## src/rtl/alu_pipe.sv

```systemverilog
// Handshaked, registered ALU: single-cycle logic/arith/shift/compare ops plus an
// iterative shift-add multiply that retires one multiplier bit per clock.
module alu_pipe #(
  parameter int unsigned WIDTH      = 16,
  parameter int unsigned SIGNED_CMP = 0
) (
  input  logic             clk,
  input  logic             rst_n,
  input  logic             in_valid,
  output logic             in_ready,
  input  logic [WIDTH-1:0] x,
  input  logic [WIDTH-1:0] y,
  input  logic [2:0]       op,
  output logic             out_valid,
  input  logic             out_ready,
  output logic [WIDTH-1:0] z,
  output logic             carry,
  output logic             overflow,
  output logic             lt,
  output logic             eq,
  output logic             gt
);

  localparam int unsigned SH_W  = $clog2(WIDTH);
  localparam int unsigned CNT_W = SH_W;
  localparam int unsigned PW    = 2 * WIDTH;

  localparam logic [2:0] OP_AND = 3'b000;
  localparam logic [2:0] OP_OR  = 3'b001;
  localparam logic [2:0] OP_ADD = 3'b010;
  localparam logic [2:0] OP_SUB = 3'b011;
  localparam logic [2:0] OP_SLL = 3'b100;
  localparam logic [2:0] OP_SRL = 3'b101;
  localparam logic [2:0] OP_MUL = 3'b110;
  localparam logic [2:0] OP_SLT = 3'b111;

  localparam logic [CNT_W-1:0] LAST_STEP = CNT_W'(WIDTH - 1);

  typedef enum logic [1:0] {S_IDLE, S_MUL, S_DONE} state_t;

  state_t             state_q, state_d;
  logic [CNT_W-1:0]   cnt_q, cnt_d;
  logic [PW-1:0]      acc_q, acc_d;
  logic [PW-1:0]      mcand_q, mcand_d;
  logic [WIDTH-1:0]   mplier_q, mplier_d;
  logic [WIDTH-1:0]   xq_q, xq_d;
  logic [WIDTH-1:0]   yq_q, yq_d;
  logic [WIDTH-1:0]   z_d;
  logic               carry_d, overflow_d, lt_d, eq_d, gt_d, out_valid_d;

  logic               accept;
  logic [WIDTH:0]     sum_add, sum_sub;
  logic [SH_W-1:0]    shamt;
  logic [2:0]         cmp_in, cmp_cap;
  logic [WIDTH-1:0]   alu_z;
  logic               alu_c, alu_v;
  logic [PW-1:0]      acc_step;

  // {lt, eq, gt} for a pair of operands in the configured compare mode
  function automatic logic [2:0] cmp3(input logic [WIDTH-1:0] a, input logic [WIDTH-1:0] b);
    logic less;
    if (SIGNED_CMP != 0) less = ($signed(a) < $signed(b));
    else                 less = (a < b);
    return {less, (a == b), (!less && (a != b))};
  endfunction

  assign in_ready = rst_n && ((state_q == S_IDLE) || ((state_q == S_DONE) && out_ready));
  assign accept   = in_valid && in_ready;

  assign sum_add  = {1'b0, x} + {1'b0, y};
  assign sum_sub  = {1'b0, x} + {1'b0, ~y} + (WIDTH+1)'(1);
  assign shamt    = y[SH_W-1:0];
  assign cmp_in   = cmp3(x, y);
  assign cmp_cap  = cmp3(xq_q, yq_q);
  assign acc_step = acc_q + (mplier_q[0] ? mcand_q : PW'(0));

  // Single-cycle result for every op except MUL
  always_comb begin
    alu_z = '0;
    alu_c = 1'b0;
    alu_v = 1'b0;
    case (op)
      OP_AND: alu_z = x & y;
      OP_OR:  alu_z = x | y;
      OP_ADD: begin
        alu_z = sum_add[WIDTH-1:0];
        alu_c = sum_add[WIDTH];
        alu_v = (x[WIDTH-1] == y[WIDTH-1]) && (sum_add[WIDTH-1] != x[WIDTH-1]);
      end
      OP_SUB: begin
        alu_z = sum_sub[WIDTH-1:0];
        alu_c = sum_sub[WIDTH];
        alu_v = (x[WIDTH-1] != y[WIDTH-1]) && (sum_sub[WIDTH-1] != x[WIDTH-1]);
      end
      OP_SLL: alu_z = x << shamt;
      OP_SRL: alu_z = x >> shamt;
      OP_SLT: alu_z = WIDTH'(cmp_in[2]);
      default: alu_z = '0;
    endcase
  end

  always_comb begin
    state_d     = state_q;
    cnt_d       = cnt_q;
    acc_d       = acc_q;
    mcand_d     = mcand_q;
    mplier_d    = mplier_q;
    xq_d        = xq_q;
    yq_d        = yq_q;
    z_d         = z;
    carry_d     = carry;
    overflow_d  = overflow;
    lt_d        = lt;
    eq_d        = eq;
    gt_d        = gt;
    out_valid_d = out_valid;

    if ((state_q == S_DONE) && out_ready) begin
      state_d     = S_IDLE;
      out_valid_d = 1'b0;
    end

    if (state_q == S_MUL) begin
      acc_d    = acc_step;
      mcand_d  = mcand_q << 1;
      mplier_d = mplier_q >> 1;
      cnt_d    = cnt_q + CNT_W'(1);
      if (cnt_q == LAST_STEP) begin
        state_d              = S_DONE;
        out_valid_d          = 1'b1;
        z_d                  = acc_step[WIDTH-1:0];
        carry_d              = |acc_step[PW-1:WIDTH];
        overflow_d           = 1'b0;
        {lt_d, eq_d, gt_d}   = cmp_cap;
      end
    end

    // Accept overrides the DONE->IDLE drain so back-to-back ops see no bubble
    if (accept) begin
      xq_d = x;
      yq_d = y;
      if (op == OP_MUL) begin
        state_d     = S_MUL;
        out_valid_d = 1'b0;
        cnt_d       = '0;
        acc_d       = '0;
        mcand_d     = {{WIDTH{1'b0}}, x};
        mplier_d    = y;
      end else begin
        state_d            = S_DONE;
        out_valid_d        = 1'b1;
        z_d                = alu_z;
        carry_d            = alu_c;
        overflow_d         = alu_v;
        {lt_d, eq_d, gt_d} = cmp_in;
      end
    end
  end

  always_ff @(posedge clk or negedge rst_n) begin
    if (!rst_n) state_q <= S_IDLE;
    else        state_q <= state_d;
  end

  always_ff @(posedge clk or negedge rst_n) begin
    if (!rst_n) begin
      cnt_q     <= '0;
      acc_q     <= '0;
      mcand_q   <= '0;
      mplier_q  <= '0;
      xq_q      <= '0;
      yq_q      <= '0;
      z         <= '0;
      carry     <= 1'b0;
      overflow  <= 1'b0;
      lt        <= 1'b0;
      eq        <= 1'b0;
      gt        <= 1'b0;
      out_valid <= 1'b0;
    end else begin
      cnt_q     <= cnt_d;
      acc_q     <= acc_d;
      mcand_q   <= mcand_d;
      mplier_q  <= mplier_d;
      xq_q      <= xq_d;
      yq_q      <= yq_d;
      z         <= z_d;
      carry     <= carry_d;
      overflow  <= overflow_d;
      lt        <= lt_d;
      eq        <= eq_d;
      gt        <= gt_d;
      out_valid <= out_valid_d;
    end
  end

endmodule
```

## config.mk

```make
export PLATFORM = asap7
export DESIGN_NAME = alu_pipe
export DESIGN_NICKNAME = d
export VERILOG_FILES = /design/src/rtl/alu_pipe.sv
export SDC_FILE = /design/constraint.sdc
export NUM_CORES = 1
export LEC_CHECK = 0
export ABC_AREA = 1
export BUFFER_PORTS_ARGS = -buffer_cell BUFx4_ASAP7_75t_R
export CORE_UTILIZATION = 61
export CORNER = BC
export CTS_CLUSTER_DIAMETER = 5
export DETAILED_ROUTE_END_ITERATION = 8
export PLACE_DENSITY = 0.91
export SLEW_MARGIN = 20
export SYNTH_ARGS = -nofsm -noshare
export SYNTH_HDL_FRONTEND = slang
export SYNTH_SLANG_ARGS = --single-unit
```

## constraint.sdc

```tcl
# times in ps, capacitances in fF
create_clock -name clk -period 497 [get_ports clk]
set_clock_uncertainty 20 [all_clocks]
set_input_delay 49.7 -clock clk [delete_from_list [all_inputs] [get_ports clk]]
set_output_delay 49.7 -clock clk [all_outputs]
set_load 1 [all_outputs]
```

==> tab_implementation.tex, run 1 <==
\begin{tabular}{lr}
\hline
Metric & Value \\
\hline
\multicolumn{2}{l}{\textbf{Setup path}} \\
Crit path arrival time & 455 ps \\
Register-to-register path setup slack & 70 ps \\
Reg2reg end & eq \\
Number of cells on the worst reg-to-reg path & 10 \\
Stage delay of the slowest cell on the critical path & 77 ps \\
Critical setup path kind & reg -> reg \\
Ordered list of cells on the worst path & BUFx3 > NOR2x1 > INVx1 > AND3x1 > NAND2x1 > NOR2x1 > NOR2x1 > INVx1 > AND3x1 > AO21x1 \\
Required @ worst endpoint & 526 ps \\
Cell repeated most along the worst path & NOR2x1\_ASAP7\_75t\_R \\
Biggest fanout along the worst timing path & 38 \\
Launch instance of the worst register-to-register path & state\_q[1] \\
Crit-path slowest cell & NOR2x1\_ASAP7\_75t\_R \\
Nature of the critical path startpoint & flop \\
Endpoint class of the critical path & flop \\
Critical Path Stages & 10 \\
CP delay by family, top & simple AND/OR/NAND/NOR gates \\
Count of buffering cells on the critical path with inverters included & 3 \\
\multicolumn{2}{l}{\textbf{Layout}} \\
Most used cells in the layout excluding fill and tap cells & INVx1\_ASAP7\_75t\_R (290), NOR2x1\_ASAP7\_75t\_R (215), NAND2x1\_ASAP7\_75t\_R (181), AO21x1\_ASAP7\_75t\_R (150) \\
Non-filler instance count after layout & 2105 \\
Layout overhead on the synthesized area & 9.03\% \\
Utilization of the core after routing & 0.672 \\
Diode insertion count for antenna repair & 0 \\
Commonest non-fill, non-tap cell in the layout & INVx1\_ASAP7\_75t\_R \\
NumNets Final & around 2000 \\
Fraction of final layout cells with drive strength greater than 1 & 0.211 \\
\multicolumn{2}{l}{\textbf{Yosys}} \\
Cell type with the highest aggregate area in the netlist & DFFASRHQNx1\_ASAP7\_75t\_R \\
Synthesized area divided by synthesized cell count & about 0.12 um2 \\
Summed instance area of the synthesized netlist & $\sim$210 um2 \\
Most instantiated flip-flop cell in the synthesis netlist & DFFASRHQNx1\_ASAP7\_75t\_R \\
Portion of the post-synthesis area used by sequential elements & 0.254 \\
Number of warnings printed during yosys synthesis & 1 \\
Top area cells in the synthesized netlist & DFFASRHQNx1\_ASAP7\_75t\_R (25\%), NOR2x1\_ASAP7\_75t\_R (9.0\%), AOI21x1\_ASAP7\_75t\_R (7.6\%) \\
Async SR Flop Fraction & 1.00 \\
Post-synth top area share & 0.254 \\
Post-Syn Instances & 1767 \\
Synthesized flop and latch total & 140 \\
Number of distinct standard cells referenced by the synthesized netlist & 41 \\
\multicolumn{2}{l}{\textbf{Clock tree}} \\
Number of buffers on the longest clock path & 2 \\
Sink count of the clock tree & 140 \\
Number of levels in the clock H-tree & 4 \\
Library cell used as clock root buffer & BUFx4\_ASAP7\_75t\_R \\
Clock slew at reported path FFs & around 13 ps \\
Post-CTS Repair Setup Buffers & 0 \\
Inserted Clock Buffers & 17 \\
Clock latency of the later-clocked register in the worst-skew pair & between 60 and 70 ps \\
Clock tree from TritonCTS & built \\
\multicolumn{2}{l}{\textbf{Placement}} \\
Number of instances in the placed design & 2046 \\
GP Congestion & 0.620 \\
Quantity of I/O buffers inserted on ports & 61 \\
Detailed placement HPWL & 3.98 mm \\
\multicolumn{2}{l}{\textbf{Global route}} \\
Vias in the first global route & 15100 \\
Total gr overflow & 0 \\
Largest net degree at the start of global routing & 117 \\
First-pass GRT wire length & 7.87 mm \\
Total Routing Usage GR & 0.149 \\
\multicolumn{2}{l}{\textbf{Route}} \\
Count of routing violations after the opening detailed-route iteration & 419 \\
Via count & $\sim$17000 \\
First drt pass iteration count & 4 \\
Post-DR vias/cell & 7.91 \\
ANT nets after route & 0 \\
Residual DRC count & 0 \\
Average wire per cell in the routed design & $\sim$2.4 um \\
Detailed-route wire length & between 5 and 6 mm \\
\multicolumn{2}{l}{\textbf{Die}} \\
Total die area & 421 um2 \\
Vertical extent of the die & 20.5 um \\
FP Rows & 68 \\
Horizontal die dimension & 20.5 um \\
Placeable core area & 339 um2 \\
Number of ports placed on the die boundary & 62 \\
Starting Density & 0.617 \\
\multicolumn{2}{l}{\textbf{Pwr}} \\
Leak & 138 nW \\
Max rail drop VDD & between 3 and 4 mV \\
Sw Ratio & 0.371 \\
Internal power component & 0.568 mW \\
Clock power share & 0.462 \\
Fraction of power consumed by sequential logic & 0.300 \\
Switching power of the nets & 0.334 mW \\
Combinational group share of total power & 0.238 \\
Pwr per Cell Area & 3960 mW/mm2 \\
\multicolumn{2}{l}{\textbf{Worst hold path}} \\
Worst hold path endpoint & mplier\_q[14] \\
Min-delay src & y[14] \\
Type of the most critical hold path & in -> reg \\
Instance count along the most critical hold path & 3 \\
\multicolumn{2}{l}{\textbf{STA}} \\
Total of endpoints with negative setup slack in the final report & 0 \\
Maximum frequency from static timing analysis & roughly 2300 MHz \\
RSZ-0062 raised after global routing & false \\
Final hold violations & 0 \\
Worst slew margin relative to its limit & 0.431 \\
Transition time at the pin with the least slew margin & 182 ps \\
Setup total negative slack & 0 ps \\
Share of the cycle needed by the critical path after routing & 0.858 \\
Final number of max-transition violations & 0 \\
Clock period minus worst slack & 427 ps \\
\multicolumn{2}{l}{\textbf{Status}} \\
Status & finished clean \\
\multicolumn{2}{l}{\textbf{Run}} \\
Number of max-cap violations & 0 \\
\hline
\end{tabular}
power by group through the flow:
stage | sequential, mW | clock (mW) | combinational (mW)
after detailed placement | 0.277 | 0 | 0.206
after CTS | 0.271 | 0.415 | 0.210
after global placement | 0.277 | 0 | 0.204
after global routing | 0.271 | 0.429 | 0.222
after floorplan | 0.277 | 0 | 0.165
final | 0.271 | 0.417 | 0.215
worst max-delay path by stage:
stage | startpoint | slack, ps | endpoint
floorplan | mplier_q[0] | 137 | carry
global placement | state_q[1] | 90 | eq
detailed placement | state_q[1] | 81 | eq
CTS | state_q[1] | 76 | eq
global route | state_q[1] | 57 | eq
finish | state_q[1] | 70 | eq
logic make-up after synthesis:
logic type | after synthesis | synth area share
AOI/OAI and AO/OA | 560 | 0.299
xor gates and xnor gates | 92 | 0.0706
adders and majority gates | 13 | 0.00921
buffers and inverters | 361 | 0.0896
DFF | 140 | 0.254
other | 1 | 0.000209
and+or+nand+nor | 600 | 0.278
cell type report:
cell class              instances  area, um2
tie cells                     140       6.12
flip-flops and latches        140       53.1
clock buffers                  19       3.51
inverters                     292       12.8
multi-input cells            1265        137
repair buffers                100       9.36
fillers                      1585        111
well taps                     136       3.97
clock inverters                13       1.90
layer usage:
layer | track usage | vias up | wire length, um | share of wire
M7 | 0 | - | 0 | 0
M6 | 0 | 0 | 0 | 0
M5 | 0.0326 | 0 | 144 | 0.028
M4 | 0.0273 | 140 | 727 | 0.14
M3 | 0.337 | 1557 | 2790 | 0.54
M2 | 0.323 | 8888 | 1460 | 0.29
M1 | - | 6074 | - | -
cells in the mapped netlist (all sizes together), types with 8 or more instances:
| cell type | number |
|---|---|
| BUF | 69 |
| AND3 | 43 |
| AOI22 | 10 |
| AOI211 | 10 |
| AO21 | 150 |
| AO221 | 18 |
| DFFASRHQN | 140 |
| XOR2 | 80 |
| INV | 292 |
| AO32 | 70 |
| OAI21 | 95 |
| NAND3 | 12 |
| OA211 | 10 |
| OA21 | 41 |
| NOR3 | 8 |
| MAJ | 10 |
| XNOR2 | 12 |
| NAND2 | 201 |
| AND2 | 56 |
| OAI22 | 15 |
| AOI21 | 136 |
| NOR2 | 262 |
worst min-delay path, cell delays in order:
cell and delay [ps]:
BUFx4_ASAP7_75t_R 18, AO32x1_ASAP7_75t_R 16, AO21x1_ASAP7_75t_R 13
metrics by stage:
stage	instance area [um2]	hold WS, ps	power [mW]	setup slack [ps]
2_1_floorplan	215	12.8	0.442	137
3_3_place_gp	221	17.9	0.482	89.9
3_5_place_dp	221	18.2	0.484	81.4
4_1_cts	228	0.0195	0.896	75.8
5_1_grt	228	0.235	0.922	57.1
6_report	228	2.81	0.902	70.4
registers in the layout, summed over array words and instances (netlist names):
signal / count
acc_q: 32
carry: 1
cnt_q: 4
eq: 1
gt: 1
lt: 1
mcand_q: 32
mplier_q: 16
out_valid: 1
overflow: 1
state_q: 2
xq_q: 16
yq_q: 16
z: 16
repair_timing:
| action | 4_1_cts | 5_1_grt |
|---|---|---|
| hold buffers | 21 | 6 |
| endpoints found under the hold margin | 45 | 6 |
| gates resized for setup | 0 | 0 |
No activity file was read; power rests on OpenSTA's default activity.
==> run 2: changes to the inputs <==
--- a/config.mk
+++ b/config.mk
@@ -6,12 +6,12 @@
 export NUM_CORES = 1
 export LEC_CHECK = 0
 export ABC_AREA = 1
-export BUFFER_PORTS_ARGS = -buffer_cell BUFx4_ASAP7_75t_R
 export CORE_UTILIZATION = 61
 export CORNER = BC
 export CTS_CLUSTER_DIAMETER = 5
 export DETAILED_ROUTE_END_ITERATION = 8
-export PLACE_DENSITY = 0.91
+export DONT_BUFFER_PORTS = 1
+export PLACE_DENSITY = 0.89
 export SLEW_MARGIN = 20
 export SYNTH_ARGS = -nofsm -noshare
 export SYNTH_HDL_FRONTEND = slang
==> tab_implementation.tex, run 2 (same netlist as run 1, synthesis figures left out) <==
\begin{tabular}{lr}
\hline
Metric & Value \\
\hline
\multicolumn{2}{l}{\textbf{Setup path}} \\
Ordered list of cells on the worst path & BUFx3 > NOR2x1 > INVx1 > FAx1 > AOI211x1 > NOR2x1 > INVx1 > NOR2x1 > NOR2x2 > NOR2x2 > NOR3x1 > OAI21x1 > NOR2x1 > NAND2x1 > OAI21x1 > NAND2x2 \\
Launch instance of the worst register-to-register path & mplier\_q[0] \\
Stage delay of the slowest cell on the critical path & 46 ps \\
Nature of the critical path startpoint & flop \\
Cell repeated most along the worst path & NOR2x1\_ASAP7\_75t\_R \\
Number of cells on the worst reg-to-reg path & 16 \\
Source of the critical timing path & mplier\_q[0] \\
Required @ worst endpoint & 526 ps \\
Crit-path slowest cell & DFFASRHQNx1\_ASAP7\_75t\_R \\
Reg2reg end & carry \\
Crit path arrival time & approximately 420 ps \\
Biggest fanout along the worst timing path & 11 \\
Register-to-register path setup slack & about 110 ps \\
Critical setup path kind & reg -> reg \\
Endpoint class of the critical path & flop \\
\multicolumn{2}{l}{\textbf{Global route}} \\
Largest net degree at the start of global routing & about 130 \\
Total gr overflow & 0 \\
Vias in the first global route & 15300 \\
Total Routing Usage GR & 0.158 \\
First-pass GRT wire length & 8.22 mm \\
\multicolumn{2}{l}{\textbf{STA}} \\
Transition time at the pin with the least slew margin & 181 ps \\
Clock period minus worst slack & 388 ps \\
RSZ-0062 raised after global routing & false \\
Setup total negative slack & 0 ps \\
Maximum frequency from static timing analysis & 2570 MHz \\
Final number of max-transition violations & 0 \\
Total of endpoints with negative setup slack in the final report & 0 \\
Share of the cycle needed by the critical path after routing & 0.782 \\
Final hold violations & 0 \\
Worst slew margin relative to its limit & 0.434 \\
\multicolumn{2}{l}{\textbf{Placement}} \\
Area after detailed placement & 214 um2 \\
Detailed placement HPWL & 4.02 mm \\
GP Congestion & 0.629 \\
Quantity of I/O buffers inserted on ports & 0 \\
\multicolumn{2}{l}{\textbf{Route}} \\
Average wire per cell in the routed design & 2.58 um \\
Via count & 17000 \\
First drt pass iteration count & 4 \\
Count of routing violations after the opening detailed-route iteration & 449 \\
Residual DRC count & 0 \\
Post-DR vias/cell & 8.03 \\
Detailed-route wire length & between 5 and 6 mm \\
ANT nets after route & 0 \\
\multicolumn{2}{l}{\textbf{Layout}} \\
Most used cells in the layout excluding fill and tap cells & INVx1\_ASAP7\_75t\_R (290), NOR2x1\_ASAP7\_75t\_R (215), NAND2x1\_ASAP7\_75t\_R (181), AO21x1\_ASAP7\_75t\_R (150) \\
Commonest non-fill, non-tap cell in the layout & INVx1\_ASAP7\_75t\_R \\
Layout overhead on the synthesized area & 9.28\% \\
NumNets Final & 2006 \\
Diode insertion count for antenna repair & 0 \\
Fraction of final layout cells with drive strength greater than 1 & 0.214 \\
Post-route cell area & 228 um2 \\
Utilization of the core after routing & 0.674 \\
Regs by FF count & acc\_q (32), mcand\_q (32) \\
\multicolumn{2}{l}{\textbf{Die}} \\
FP Rows & 68 \\
Starting Density & 0.617 \\
Vertical extent of the die & 20.5 um \\
Horizontal die dimension & 20.5 um \\
Total die area & roughly 420 um2 \\
Placeable core area & 339 um2 \\
Number of ports placed on the die boundary & 62 \\
\multicolumn{2}{l}{\textbf{Clock tree}} \\
Clock tree from TritonCTS & built \\
Clock latency of the later-clocked register in the worst-skew pair & 66 ps \\
Sink count of the clock tree & 140 \\
Number of levels in the clock H-tree & 4 \\
Hold\_buf cts & 95 \\
Inserted Clock Buffers & 17 \\
Number of buffers on the longest clock path & 2 \\
Clock slew at reported path FFs & 15 ps \\
Post-CTS Repair Setup Buffers & 0 \\
Library cell used as clock root buffer & BUFx4\_ASAP7\_75t\_R \\
\multicolumn{2}{l}{\textbf{Pwr}} \\
Pwr per Cell Area & 4070 mW/mm2 \\
Total chip power & 0.929 mW \\
Max rail drop VDD & 2.46 mV \\
Leak & $\sim$140 nW \\
\multicolumn{2}{l}{\textbf{Status}} \\
Status & finished clean \\
\multicolumn{2}{l}{\textbf{Worst hold path}} \\
Type of the most critical hold path & in -> async \\
\multicolumn{2}{l}{\textbf{Run}} \\
Number of max-cap violations & 0 \\
\hline
\end{tabular}
[run 2: area by class of cell]
type	instances	area [um2]
Fill cell	1568	111
Inverter	292	12.8
Clock inverter	12	2.83
Tap cell	136	3.97
Multi-Input combinational cell	1265	137
Timing Repair Buffer	108	8.50
Clock buffer	20	3.95
Tie cell	140	6.12
Sequential cell	140	53.1
[run 2: worst max-delay path by stage]
stage | to | slack [ps] | depth (start not counted)
after CTS | carry | 116 | 16
final | carry | 109 | 16
after global routing | carry | 97 | 16
after detailed placement | carry | 120 | 16
after global placement | carry | 130 | 16
after floorplan | carry | 137 | 17
[run 2: power by group]
part           total (mW)  switching [mW]  internal (mW)
Clock               0.461           0.217          0.244
Combinational       0.198           0.118         0.0798
Sequential          0.270               0          0.270
[run 2: metal layers]
metal | up-vias | global-route usage | routed length (um)
M6 | 14 | 0.00395 | 16
M5 | 10 | 0.0466 | 244
M3 | 1594 | 0.346 | 2830
M2 | 9052 | 0.325 | 1500
M1 | 6090 | - | -
M7 | - | 0.00651 | 27
M4 | 204 | 0.0399 | 832
[run 2: metrics by stage]
stage,worst slack (ps),std cells,hold slack (ps)
finish,109,2113,1.09
global route,97.2,2113,0.908
CTS,116,2111,0.479
detailed placement,120,1984,18.1
global placement,130,1984,17.7
floorplan,137,1906,12.8
[run 2: worst max-delay path, delay by kind of cell, from the launching register on]
family	cells	cell delay (ps)
AO/OA/AOI/OAI	3	61
flip-flops	1	46
adder cells (fa/ha/maj)	1	37
buffers and inverters	3	62
AND/OR/NAND/NOR	9	141
==> run 3: changes to the inputs <==
==> constraint.sdc (replaced) <==
# times in ps, capacitances in fF
create_clock -name clk -period 370 [get_ports clk]
set_clock_uncertainty 20 [all_clocks]
set_input_delay 37 -clock clk [delete_from_list [all_inputs] [get_ports clk]]
set_output_delay 37 -clock clk [all_outputs]
set_load 1 [all_outputs]
==> tab_implementation.tex, run 3 (same netlist as run 1, synthesis figures left out) <==
\begin{tabular}{lr}
\hline
Metric & Value \\
\hline
\multicolumn{2}{l}{\textbf{Clock tree}} \\
Library cell used as clock root buffer & BUFx4\_ASAP7\_75t\_R \\
Number of levels in the clock H-tree & 4 \\
Sink count of the clock tree & 140 \\
Clock latency of the later-clocked register in the worst-skew pair & 67 ps \\
Clock slew at reported path FFs & 18 ps \\
Number of buffers on the longest clock path & 2 \\
Clock tree from TritonCTS & built \\
Inserted Clock Buffers & 17 \\
\multicolumn{2}{l}{\textbf{STA}} \\
RSZ-0062 raised after global routing & false \\
Final hold violations & 0 \\
Setup total negative slack & 0 ps \\
Worst slew margin relative to its limit & 0.350 \\
Clock period minus worst slack & 363 ps \\
Share of the cycle needed by the critical path after routing & 0.980 \\
Transition time at the pin with the least slew margin & 208 ps \\
Final number of max-transition violations & 0 \\
Maximum frequency from static timing analysis & roughly 2800 MHz \\
Total of endpoints with negative setup slack in the final report & 0 \\
\multicolumn{2}{l}{\textbf{Route}} \\
Post-DR vias/cell & 8.06 \\
Via count & 17500 \\
Residual DRC count & 0 \\
ANT nets after route & 0 \\
First drt pass iteration count & 6 \\
Average wire per cell in the routed design & 2.58 um \\
Detailed-route wire length & between 5 and 6 mm \\
Count of routing violations after the opening detailed-route iteration & $\sim$370 \\
\multicolumn{2}{l}{\textbf{Pwr}} \\
Max rail drop VDD & 3.98 mV \\
Leak & 141 nW \\
Pwr per Cell Area & about 5400 mW/mm2 \\
\multicolumn{2}{l}{\textbf{Global route}} \\
Top Usage Layer GRT & M3 \\
Fraction of M4 tracks used by global routing & 0.0441 \\
Vias in the first global route & roughly 16000 \\
Largest net degree at the start of global routing & 100 \\
First-pass GRT wire length & 8.50 mm \\
Total Routing Usage GR & 0.164 \\
Global routing M2 resource utilization & 0.334 \\
Total gr overflow & 0 \\
GR Layer Usage M3 & 0.366 \\
\multicolumn{2}{l}{\textbf{Setup path}} \\
Critical setup path kind & reg -> reg \\
Required @ worst endpoint & 399 ps \\
Biggest fanout along the worst timing path & 10 \\
Number of cells on the worst reg-to-reg path & 11 \\
Count of buffering cells on the critical path with inverters included & 3 \\
Critical Path Stages & 11 \\
Cell repeated most along the worst path & NOR2x1\_ASAP7\_75t\_R \\
Crit-path slowest cell & DFFASRHQNx1\_ASAP7\_75t\_R \\
Nature of the critical path startpoint & flop \\
Stage delay of the slowest cell on the critical path & 52 ps \\
CP delay by family, top & simple AND/OR/NAND/NOR gates \\
Ordered list of cells on the worst path & AND2x2 > BUFx2 > NOR2x1 > INVx1 > AND3x1 > NAND2x1 > NOR2x1 > NOR2x1 > BUFx3 > AO32x1 > AOI21x1 \\
Crit path arrival time & 392 ps \\
Endpoint class of the critical path & flop \\
\multicolumn{2}{l}{\textbf{Die}} \\
Horizontal die dimension & 20.5 um \\
Number of ports placed on the die boundary & 62 \\
Vertical extent of the die & 20.5 um \\
Starting Density & 0.617 \\
Total die area & 421 um2 \\
FP Rows & slightly below 70 \\
Placeable core area & 339 um2 \\
\multicolumn{2}{l}{\textbf{Layout}} \\
Area occupied by registers & 53.1 um2 \\
Diode insertion count for antenna repair & 0 \\
Fraction of final layout cells with drive strength greater than 1 & 0.237 \\
Most used cells in the layout excluding fill and tap cells & INVx1\_ASAP7\_75t\_R (290), NOR2x1\_ASAP7\_75t\_R (215), NAND2x1\_ASAP7\_75t\_R (181), AO21x1\_ASAP7\_75t\_R (150), BUFx2\_ASAP7\_75t\_R (142) \\
Layout overhead on the synthesized area & 11.8\% \\
Non-filler instance count after layout & about 2200 \\
Total of fill cells in the finished design & 1502 \\
Regs by FF count & acc\_q (32), mcand\_q (32) \\
NumNets Final & 2065 \\
Total area of multi-input combinational cells & roughly 140 um2 \\
Commonest non-fill, non-tap cell in the layout & INVx1\_ASAP7\_75t\_R \\
\multicolumn{2}{l}{\textbf{Status}} \\
Status & finished clean \\
\multicolumn{2}{l}{\textbf{Run}} \\
Number of max-cap violations & 0 \\
\multicolumn{2}{l}{\textbf{Placement}} \\
GP Congestion & 0.633 \\
Detailed placement HPWL & approximately 4.0 mm \\
Quantity of I/O buffers inserted on ports & 0 \\
Number of instances in the placed design & 1995 \\
\multicolumn{2}{l}{\textbf{Worst hold path}} \\
Instance count along the most critical hold path & 6 \\
Type of the most critical hold path & in -> reg \\
\hline
\end{tabular}
run 3: changes by cell type in the layout (fill, tap and decap cells not counted), moves of 2 or more:
| cell | before | now |
|---|---|---|
| BUFx2_ASAP7_75t_R | 95 | 142 |
| BUFx3_ASAP7_75t_R | 9 | 19 |
| CKINVDCx5p33_ASAP7_75t_R | 3 | 6 |
| INVx5_ASAP7_75t_R | 4 | 1 |
| INVx3_ASAP7_75t_R | 0 | 2 |
run 3: report_power, final:
part / internal (mW) / switching (mW) / leakage, nW
logic: 0.115 / 0.169 / 121
registers: 0.363 / 0 / 15.3
clock network: 0.304 / 0.307 / 4.72
run 3: layer usage:
layer  vias up  routed length [um]
M3        1818                2980
M1        6208                   -
M5          13                 220
M4         235                 895
M7           -                  22
M2        9230                1480
M6           8                  10
run 3: area by class of cell:
cell class	instances	share of cell area
clock buffer	18	0.0152
multi-input combinational	1265	0.587
clock inverter	14	0.0165
timing repair buffer	167	0.0559
sequential	140	0.227
inverter	292	0.0548
tie	140	0.0262
tap	136	0.0170
run 3: metrics by stage:
step | hold slack [ps] | area, um2 | utilization | power (mW) | worst slack, ps
after CTS | 0.0129 | 233 | 0.687 | 1.24 | 11.7
final | 1.46 | 234 | 0.689 | 1.26 | 7.26
after global placement | 8.04 | 215 | 0.635 | 0.599 | 21.9
after floorplan | 0.0965 | 215 | - | 0.594 | 10.4
after detailed placement | 8.09 | 215 | 0.635 | 0.601 | 16.0
after global routing | 0.0824 | 234 | 0.689 | 1.28 | 1.01
run 3: worst paths after layout:
path,from,to,slack [ps]
max in group asynchronous,rst_n,xq_q[6],220
worst min-delay path,y[2],z[9],1
worst max register to register,state_q[0],z[4],7
min in group asynchronous,rst_n,acc_q[28],7
worst min register to register,mcand_q[31],mcand_q[31],19
worst max-delay path,state_q[0],z[4],7
run 3: worst min-delay path: stages:
cell                  delay (ps)
OA21x2_ASAP7_75t_R            16
OA21x2_ASAP7_75t_R            12
AOI211x1_ASAP7_75t_R           9
OAI21x1_ASAP7_75t_R            7
OAI21x1_ASAP7_75t_R           11
NAND2x1_ASAP7_75t_R            7
run 3: repair_timing:
action | 4_1_cts | 5_1_grt
setup buffers | 0 | 1
endpoints found under the setup margin | 0 | 1
endpoints found under the hold margin | 220 | 21
hold buffers | 139 | 4
